--- src/rtl/alu_secuencial_pkg.sv ---
// Shared definitions for the sequential ALU.
// Contents: opcode constants OP_ADD..OP_ROR, FSM state encoding, and
// opcode classification helpers used by the top level.
package alu_pkg;

    localparam logic [3:0] OP_ADD = 4'd0;
    localparam logic [3:0] OP_SUB = 4'd1;
    localparam logic [3:0] OP_INC = 4'd2;
    localparam logic [3:0] OP_DEC = 4'd3;
    localparam logic [3:0] OP_AND = 4'd4;
    localparam logic [3:0] OP_OR  = 4'd5;
    localparam logic [3:0] OP_NOT = 4'd6;
    localparam logic [3:0] OP_XOR = 4'd7;
    localparam logic [3:0] OP_SHL = 4'd8;
    localparam logic [3:0] OP_SHR = 4'd9;
    localparam logic [3:0] OP_ROL = 4'd10;
    localparam logic [3:0] OP_ROR = 4'd11;

    typedef enum logic [1:0] {
        IDLE = 2'd0,
        EXEC = 2'd1,
        DONE = 2'd2
    } state_t;

    // Ops 8-11 iterate one bit per cycle.
    function automatic logic is_shift(input logic [3:0] op);
        return (op >= OP_SHL) && (op <= OP_ROR);
    endfunction

    // Opcodes 12-15 are not defined.
    function automatic logic is_illegal(input logic [3:0] op);
        return op > OP_ROR;
    endfunction

endpackage

--- src/rtl/alu_secuencial_if.sv ---
// Operand/result handshake bundle for alu_secuencial.
// Input side : in_valid/in_ready, A, B, flagin, select.
// Output side: out_valid/out_ready, resultado and flags
//              (opnegativo, ozero, ocout, ooverflow, oilegal).
// Modports: slave = the ALU, master = operand source / result consumer.
interface alu_secuencial_if #(
    parameter int N = 8
);
    logic         in_valid;
    logic         in_ready;
    logic [N-1:0] A;
    logic [N-1:0] B;
    logic         flagin;
    logic [3:0]   select;
    logic         out_valid;
    logic         out_ready;
    logic [N-1:0] resultado;
    logic         opnegativo;
    logic         ozero;
    logic         ocout;
    logic         ooverflow;
    logic         oilegal;

    modport slave (
        input  in_valid, A, B, flagin, select, out_ready,
        output in_ready, out_valid, resultado,
               opnegativo, ozero, ocout, ooverflow, oilegal
    );

    modport master (
        output in_valid, A, B, flagin, select, out_ready,
        input  in_ready, out_valid, resultado,
               opnegativo, ozero, ocout, ooverflow, oilegal
    );
endinterface

--- src/rtl/alu_secuencial_nucleo.sv ---
// Combinational core for ops 0-7 (add/sub/inc/dec and logic).
// Ports: a, b (operands), flagin (operand select for INC/DEC/NOT),
//        op (opcode), result, cout (adder carry-out), ovf (signed overflow).
// Any other opcode yields result = 0, cout = 0, ovf = 0.
module alu_nucleo
    import alu_pkg::*;
#(
    parameter int N = 8
) (
    input  logic [N-1:0] a,
    input  logic [N-1:0] b,
    input  logic         flagin,
    input  logic [3:0]   op,
    output logic [N-1:0] result,
    output logic         cout,
    output logic         ovf
);

    logic [N-1:0] x;
    logic [N-1:0] add_p;
    logic [N-1:0] add_q;
    logic         add_cin;
    logic [N:0]   sum;

    // All four arithmetic ops share one adder: SUB is A+~B+1, INC is X+0+1,
    // DEC is X+all-ones, so carry and overflow come out of the same equations.
    always_comb begin
        x       = flagin ? a : b;
        add_p   = a;
        add_q   = b;
        add_cin = 1'b0;
        case (op)
            OP_SUB: begin
                add_q   = ~b;
                add_cin = 1'b1;
            end
            OP_INC: begin
                add_p   = x;
                add_q   = '0;
                add_cin = 1'b1;
            end
            OP_DEC: begin
                add_p   = x;
                add_q   = '1;
            end
            default: ;
        endcase
        sum = {1'b0, add_p} + {1'b0, add_q} + {{N{1'b0}}, add_cin};
    end

    always_comb begin
        result = '0;
        cout   = 1'b0;
        ovf    = 1'b0;
        case (op)
            OP_ADD, OP_SUB, OP_INC, OP_DEC: begin
                result = sum[N-1:0];
                cout   = sum[N];
                ovf    = (add_p[N-1] == add_q[N-1]) && (sum[N-1] != add_p[N-1]);
            end
            OP_AND: result = a & b;
            OP_OR:  result = a | b;
            OP_NOT: result = flagin ? ~a : ~b;
            OP_XOR: result = a ^ b;
            default: ;
        endcase
    end

endmodule

--- src/rtl/alu_secuencial.sv ---
// Registered ALU with valid/ready handshake on both sides.
// Ports: clk, rst_n (async active-low), bus (alu_secuencial_if.slave).
// Ops 0-7 and illegal ops complete in one cycle; shifts/rotates (8-11)
// iterate one bit per cycle over B[SHW-1:0] positions.
//
// state | meaning
// ------+-------------------------------------------------------------
// IDLE  | ready for an op; ops 0-7/illegal -> DONE, ops 8-11 -> EXEC
// EXEC  | shift/rotate working register one bit per cycle until cnt=0
// DONE  | result held with out_valid=1 until out_ready; can accept the
//       | next op in the same cycle the result is taken
module alu_secuencial
    import alu_pkg::*;
#(
    parameter int N   = 8,
    parameter int SHW = $clog2(N)
) (
    input  logic               clk,
    input  logic               rst_n,
    alu_secuencial_if.slave    bus
);

    state_t         state;
    state_t         state_n;
    logic           accept;
    logic           step;
    logic           finish;
    logic           in_ready_c;
    logic           in_shift;
    logic           in_illegal;

    logic [N-1:0]   work;
    logic [N-1:0]   work_n;
    logic           work_out;
    logic [SHW-1:0] cnt;
    logic [3:0]     op_q;
    logic           fill_q;
    logic           sh_cout;

    logic [N-1:0]   core_res;
    logic           core_cout;
    logic           core_ovf;

    logic [N-1:0]   res_q;
    logic           neg_q;
    logic           zero_q;
    logic           cout_q;
    logic           ovf_q;
    logic           ileg_q;

    alu_nucleo #(.N(N)) u_nucleo (
        .a      (bus.A),
        .b      (bus.B),
        .flagin (bus.flagin),
        .op     (bus.select),
        .result (core_res),
        .cout   (core_cout),
        .ovf    (core_ovf)
    );

    assign in_shift   = is_shift(bus.select);
    assign in_illegal = is_illegal(bus.select);

    always_ff @(posedge clk or negedge rst_n) begin
        if (!rst_n) state <= IDLE;
        else        state <= state_n;
    end

    always_comb begin
        state_n    = state;
        accept     = 1'b0;
        step       = 1'b0;
        finish     = 1'b0;
        in_ready_c = 1'b0;
        case (state)
            IDLE: begin
                in_ready_c = 1'b1;
                if (bus.in_valid) begin
                    accept  = 1'b1;
                    state_n = in_shift ? EXEC : DONE;
                end
            end
            EXEC: begin
                if (cnt != '0) begin
                    step = 1'b1;
                end else begin
                    finish  = 1'b1;
                    state_n = DONE;
                end
            end
            DONE: begin
                // The slot frees up exactly when the consumer takes the result.
                in_ready_c = bus.out_ready;
                if (bus.out_ready) begin
                    if (bus.in_valid) begin
                        accept  = 1'b1;
                        state_n = in_shift ? EXEC : DONE;
                    end else begin
                        state_n = IDLE;
                    end
                end
            end
            default: state_n = IDLE;
        endcase
    end

    always_comb begin
        work_n   = work;
        work_out = 1'b0;
        case (op_q)
            OP_SHL: begin
                work_n   = {work[N-2:0], fill_q};
                work_out = work[N-1];
            end
            OP_SHR: begin
                work_n   = {fill_q, work[N-1:1]};
                work_out = work[0];
            end
            OP_ROL: begin
                work_n   = {work[N-2:0], work[N-1]};
                work_out = work[N-1];
            end
            OP_ROR: begin
                work_n   = {work[0], work[N-1:1]};
                work_out = work[0];
            end
            default: ;
        endcase
    end

    // sh_cout restarts at 0 so an amount of zero reports no bit shifted out.
    always_ff @(posedge clk or negedge rst_n) begin
        if (!rst_n) begin
            work    <= '0;
            cnt     <= '0;
            op_q    <= OP_ADD;
            fill_q  <= 1'b0;
            sh_cout <= 1'b0;
        end else if (accept) begin
            work    <= bus.A;
            cnt     <= in_shift ? bus.B[SHW-1:0] : '0;
            op_q    <= bus.select;
            fill_q  <= bus.flagin;
            sh_cout <= 1'b0;
        end else if (step) begin
            work    <= work_n;
            sh_cout <= work_out;
            cnt     <= cnt - 1'b1;
        end
    end

    always_ff @(posedge clk or negedge rst_n) begin
        if (!rst_n) begin
            res_q  <= '0;
            neg_q  <= 1'b0;
            zero_q <= 1'b0;
            cout_q <= 1'b0;
            ovf_q  <= 1'b0;
            ileg_q <= 1'b0;
        end else if (accept && !in_shift) begin
            if (in_illegal) begin
                res_q  <= '0;
                neg_q  <= 1'b0;
                zero_q <= 1'b0;
                cout_q <= 1'b0;
                ovf_q  <= 1'b0;
                ileg_q <= 1'b1;
            end else begin
                res_q  <= core_res;
                neg_q  <= core_res[N-1];
                zero_q <= (core_res == '0);
                cout_q <= core_cout;
                ovf_q  <= core_ovf;
                ileg_q <= 1'b0;
            end
        end else if (finish) begin
            res_q  <= work;
            neg_q  <= work[N-1];
            zero_q <= (work == '0);
            cout_q <= sh_cout;
            ovf_q  <= 1'b0;
            ileg_q <= 1'b0;
        end
    end

    assign bus.in_ready   = in_ready_c;
    assign bus.out_valid  = (state == DONE);
    assign bus.resultado  = res_q;
    assign bus.opnegativo = neg_q;
    assign bus.ozero      = zero_q;
    assign bus.ocout      = cout_q;
    assign bus.ooverflow  = ovf_q;
    assign bus.oilegal    = ileg_q;

endmodule
--- src/flat_wrapper.sv ---
// flat-port wrapper written by rule: the top's interface ports become plain ports
module alu_secuencial_flat import alu_pkg::*;
#(
    parameter int N   = 8,
    parameter int SHW = $clog2(N)
)
  (clk, rst_n, bus_in_valid, bus_A, bus_B, bus_flagin, bus_select, bus_out_ready, bus_in_ready, bus_out_valid, bus_resultado, bus_opnegativo, bus_ozero, bus_ocout, bus_ooverflow, bus_oilegal);
  alu_secuencial_if #(.N(N)) bus_i ();
  input  logic clk;
  input  logic rst_n;
  input wire logic [$bits(bus_i.in_valid)-1:0] bus_in_valid;
  input wire logic [$bits(bus_i.A)-1:0] bus_A;
  input wire logic [$bits(bus_i.B)-1:0] bus_B;
  input wire logic [$bits(bus_i.flagin)-1:0] bus_flagin;
  input wire logic [$bits(bus_i.select)-1:0] bus_select;
  input wire logic [$bits(bus_i.out_ready)-1:0] bus_out_ready;
  output wire logic [$bits(bus_i.in_ready)-1:0] bus_in_ready;
  output wire logic [$bits(bus_i.out_valid)-1:0] bus_out_valid;
  output wire logic [$bits(bus_i.resultado)-1:0] bus_resultado;
  output wire logic [$bits(bus_i.opnegativo)-1:0] bus_opnegativo;
  output wire logic [$bits(bus_i.ozero)-1:0] bus_ozero;
  output wire logic [$bits(bus_i.ocout)-1:0] bus_ocout;
  output wire logic [$bits(bus_i.ooverflow)-1:0] bus_ooverflow;
  output wire logic [$bits(bus_i.oilegal)-1:0] bus_oilegal;
  assign bus_i.in_valid = bus_in_valid;
  assign bus_i.A = bus_A;
  assign bus_i.B = bus_B;
  assign bus_i.flagin = bus_flagin;
  assign bus_i.select = bus_select;
  assign bus_i.out_ready = bus_out_ready;
  assign bus_in_ready = bus_i.in_ready;
  assign bus_out_valid = bus_i.out_valid;
  assign bus_resultado = bus_i.resultado;
  assign bus_opnegativo = bus_i.opnegativo;
  assign bus_ozero = bus_i.ozero;
  assign bus_ocout = bus_i.ocout;
  assign bus_ooverflow = bus_i.ooverflow;
  assign bus_oilegal = bus_i.oilegal;
  alu_secuencial #(.N(N), .SHW(SHW)) u_core (.clk(clk), .rst_n(rst_n), .bus(bus_i));
endmodule
--- config.mk ---
export PLATFORM = ihp-sg13g2
export DESIGN_NAME = alu_secuencial_flat
export DESIGN_NICKNAME = d
export VERILOG_FILES = /design/src/rtl/alu_secuencial_pkg.sv /design/src/rtl/alu_secuencial_if.sv /design/src/rtl/alu_secuencial_nucleo.sv /design/src/rtl/alu_secuencial.sv /design/src/flat_wrapper.sv
export SDC_FILE = /design/constraint.sdc
export NUM_CORES = 1
export LEC_CHECK = 0
export BUFFER_PORTS_ARGS = -buffer_cell sg13g2_buf_2
export CELL_PAD_IN_SITES_DETAIL_PLACEMENT = 1
export CELL_PAD_IN_SITES_GLOBAL_PLACEMENT = 2
export CORE_ASPECT_RATIO = 1.25
export CORE_MARGIN = 24
export CORE_UTILIZATION = 36
export DETAILED_ROUTE_END_ITERATION = 12
export PLACE_DENSITY_LB_ADDON = 0.1
export SETUP_SLACK_MARGIN = 0.2
export SYNTH_ARGS = -nofsm -noshare
export SYNTH_HDL_FRONTEND = slang
export SYNTH_HIERARCHICAL = 1
export SYNTH_SLANG_ARGS = --single-unit
--- constraint.sdc ---
create_clock -name clk -period 3.3 [get_ports clk]
set_clock_uncertainty 0.2 [all_clocks]
set_input_delay 0.33 -clock clk [delete_from_list [all_inputs] [get_ports clk]]
set_output_delay 0.33 -clock clk [all_outputs]
set_load 0.005 [all_outputs]
==> qor.csv <==
stage,metric,value,unit
grt,initial antenna violation count,0,
placement,IO buf count,39,
cts,clock-pin slew on the worst setup and hold paths,0.04,ns
cts,H-tree lvl count,3,
yosys,post-synthesis sequential area ratio,27.5,%
routing,Final ANT Viol Nets,0,
cts,worst skew pair latency,0.22,ns
yosys,prevailing post-synth register cell,dfrbpq_1,
cts,post-cts resize count,0,
routing,DRC errors left,0,
worst_setup_path,CP startpoint kind,input port,
cts,# clock sinks,31,
worst_setup_path,CP required,3.19,ns
worst_setup_path,crit end category,flop,
sta,fin. max-slew vios,0,
yosys,Syn. warnings,5,
grt,Overflow after GRT,0,
grt,vias in the first global route,3124,
placement,dpl cell area,5800,um2
placement,GP Congestion,0.487,
worst_setup_path,Crit path max-delay family,simple AND/OR/NAND/NOR gates,
sta,Fin. Hold Viols,0,
grt,largest net degree at the start of global routing,9,
sta,Relative slew margins,82.1,%
routing,final wirelength,14.2,mm
die,I/O pin cnt,40,
hold_path,Min-Delay Path Class,flop to flop,
cts,Root Buffer,buf_4,
worst_setup_path,CP Buf/Inv Count,2,
placement,HPWL after detailed placement,11.9,mm
worst_setup_path,crit path DAT,2.37,ns
worst_setup_path,critical-path cell list,buf_2 -> or2_1 -> buf_1 -> nor2_2 -> o21ai_1 -> a221oi_1 -> or3_1 -> and3_1 -> xor2_1 -> a221oi_1 -> nor4_1 -> and2_1 -> a22oi_1 -> o21ai_1,
power,Power Density,238,nW/um2
worst_setup_path,Crit Reg-Reg Endpoint,u_core/bus.resultado[7]$_DFFE_PN0P_,
power,leakage,528,nW
cts,CTS tree,built,
sta,final worst-path cycle share,75.0,%
die,row count,35,
sta,Slew @ Worst Pin,0.448,ns
die,Die ar.,29600,um2
sta,max-fanout violation count,0,
grt,global-route wire length before repair,22.0,mm
run,max_cap viols,0,
worst_setup_path,CP max FO,8,
cts,# hold bufs at CTS,0,
outcome,status,"finished, final reports clean",
sta,min cycle time layout,2.47,ns
die,tap cells,0,
yosys,Netlist Area Pre-Place,5520,um2
sta,RSZ-0062 raised after global routing,false,
cells_and_area,share of layout cells above drive strength 1,16.2,%
yosys,syn avg cell area,14.4,um2
grt,GR peak layer,Metal2,
yosys,Synth Instances,384,
yosys,"Distinct cells, synth",37,
routing,wire length per cell,32.0,um
routing,DR vias,3007,
sta,Total Neg Setup Slack,0,ns
sta,Max Fclk,404,MHz
worst_setup_path,worst r2r path cells,5,
cts,Post CTS Setup Buffer Count,0,
die,Starting Density,37.8,%
cells_and_area,"commonest cells after routing, fill and taps aside","o21ai_1 (50), mux2_1 (46), buf_2 (41)",
worst_setup_path,total number of cells along the worst setup path,14,
die,Core Box Area,14600,um2
routing,Initial DRC Count,157,
worst_setup_path,crit-path max cell delay,0.26,ns
worst_setup_path,crit path capture,u_core/bus.ozero$_DFFE_PN0P_,
worst_setup_path,Slowest cell on crit path,a221oi_1,
grt,Metal4 GRT Util,0.201,%
die,die height,187,um
grt,GR Util Metal2,18.5,%
yosys,Mapped Nets,409,
die,die width,159,um
cells_and_area,"commonest non-fill, non-tap cell in the layout",o21ai_1,
cells_and_area,final instance area,5940,um2
cts,Clock Path Buffers,2,
worst_setup_path,Critical Path Start,bus_select[2],
worst_setup_path,r2r setup slk,1.85,ns
grt,Metal3 Usage GRT,9.05,%
worst_setup_path,critical path class,input port to flop,
yosys,Yosys reg bits,31,
worst_setup_path,reg2reg start,u_core/state[1]$_DFFE_PN0P_,
sta,Final setup viols,0,
routing,Vias per Instance,6.77,
cells_and_area,"Area growth, synth to finish",7.45,%
routing,router iterations before antenna repair,4,
cts,CTS Buf Count,9,
grt,Tot GR Track Use,6.62,%
power,worst vdd ir,2.81,mV
cells_and_area,antenna diode count,0,
cells_and_area,Final nets,470,
## state kept, by name, indices dropped and copies added, names as in the netlist
| name | flops |
|---|---|
| u_core/op_q | 4 |
| u_core/bus.ocout | 1 |
| u_core/bus.oilegal | 1 |
| u_core/cnt | 3 |
| u_core/fill_q | 1 |
| u_core/sh_cout | 1 |
| u_core/state | 2 |
| u_core/bus.ooverflow | 1 |
| u_core/work | 8 |
| u_core/bus.ozero | 1 |
| u_core/bus.resultado | 8 |
## cells in the mapped netlist (all sizes together), types with 7 or more instances
library cell  count  area share, %
nand2            16            2.2
o21ai            50            8.2
nor2b            16            2.8
nand4            13            2.6
a22oi            13            2.6
nor3             13            2.3
xor2             11            2.9
nor2             26            3.7
and2             18            3.0
mux2             52             17
nand3b            7            1.6
dfrbpq           31             27
a221oi            9            2.4
nand3            14            2.3
a21oi            16            2.6
inv              20            2.0
buf              18            5.3
xnor2             8            2.1
nand2b           13            2.4
## area by class of cell
cell class | count | area [um2]
Clock buffer | 9 | 131
Timing Repair Buffer | 68 | 568
Sequential cell | 31 | 1520
Inverter | 20 | 109
Fill cell | 1086 | 8670
Multi-Input combinational cell | 315 | 3610
Clock inverter | 1 | 5.44
## logic make-up after synthesis
family          synth area share, %
compound gates                 16.9
xor+xnor                       4.99
buf+inv                        7.26
flops                          27.5
mux                            17.3
simple gates                   26.1
## metrics by stage
| step | hold WS (ns) | utilization [%] | power (mW) | worst slack [ns] | cells |
|---|---|---|---|---|---|
| floorplan | 0.0720 | - | 1.07 | 1.18 | 384 |
| global placement | 0.0767 | 39.7 | 1.23 | 0.675 | 434 |
| detailed placement | 0.0824 | 39.7 | 1.23 | 0.614 | 434 |
| CTS | 0.0942 | 40.6 | 1.42 | 0.846 | 444 |
| global route | 0.108 | 40.6 | 1.50 | 0.601 | 444 |
| finish | 0.0903 | 40.6 | 1.41 | 0.826 | 444 |
## tightest hold or removal path, cell delays in order, from the launching register on
cell      delay (ns)
dfrbpq_1        0.18
nand3_1         0.04
o21ai_1         0.04
## power by group
group | internal [mW] | switching, mW
sequential | 0.672 | 0.0804
clock | 0.100 | 0.0873
combinational | 0.253 | 0.216
total | 1.03 | 0.384
## how the worst min path moves through the flow
stage,start,endpoint,depth (start not counted)
3_3_place_gp,u_core/bus.oilegal$_DFFE_PN0P_,u_core/bus.oilegal$_DFFE_PN0P_,2
5_1_grt,bus_B[0],u_core/cnt[0]$_DFFE_PN0P_,3
4_1_cts,u_core/bus.ozero$_DFFE_PN0P_,u_core/bus.ozero$_DFFE_PN0P_,2
3_5_place_dp,u_core/bus.ozero$_DFFE_PN0P_,u_core/bus.ozero$_DFFE_PN0P_,2
6_report,u_core/bus.ozero$_DFFE_PN0P_,u_core/bus.ozero$_DFFE_PN0P_,2
2_1_floorplan,u_core/bus.oilegal$_DFFE_PN0P_,u_core/bus.oilegal$_DFFE_PN0P_,2
## per-layer routing
metal	vias to the layer above	share of wire [%]	routed length, um
Metal4	0	3.1	446
Metal1	1535	-	-
Metal2	1422	58	8190
Metal3	50	39	5580
Metal5	-	0	0
No activity file was read; power rests on OpenSTA's default activity.
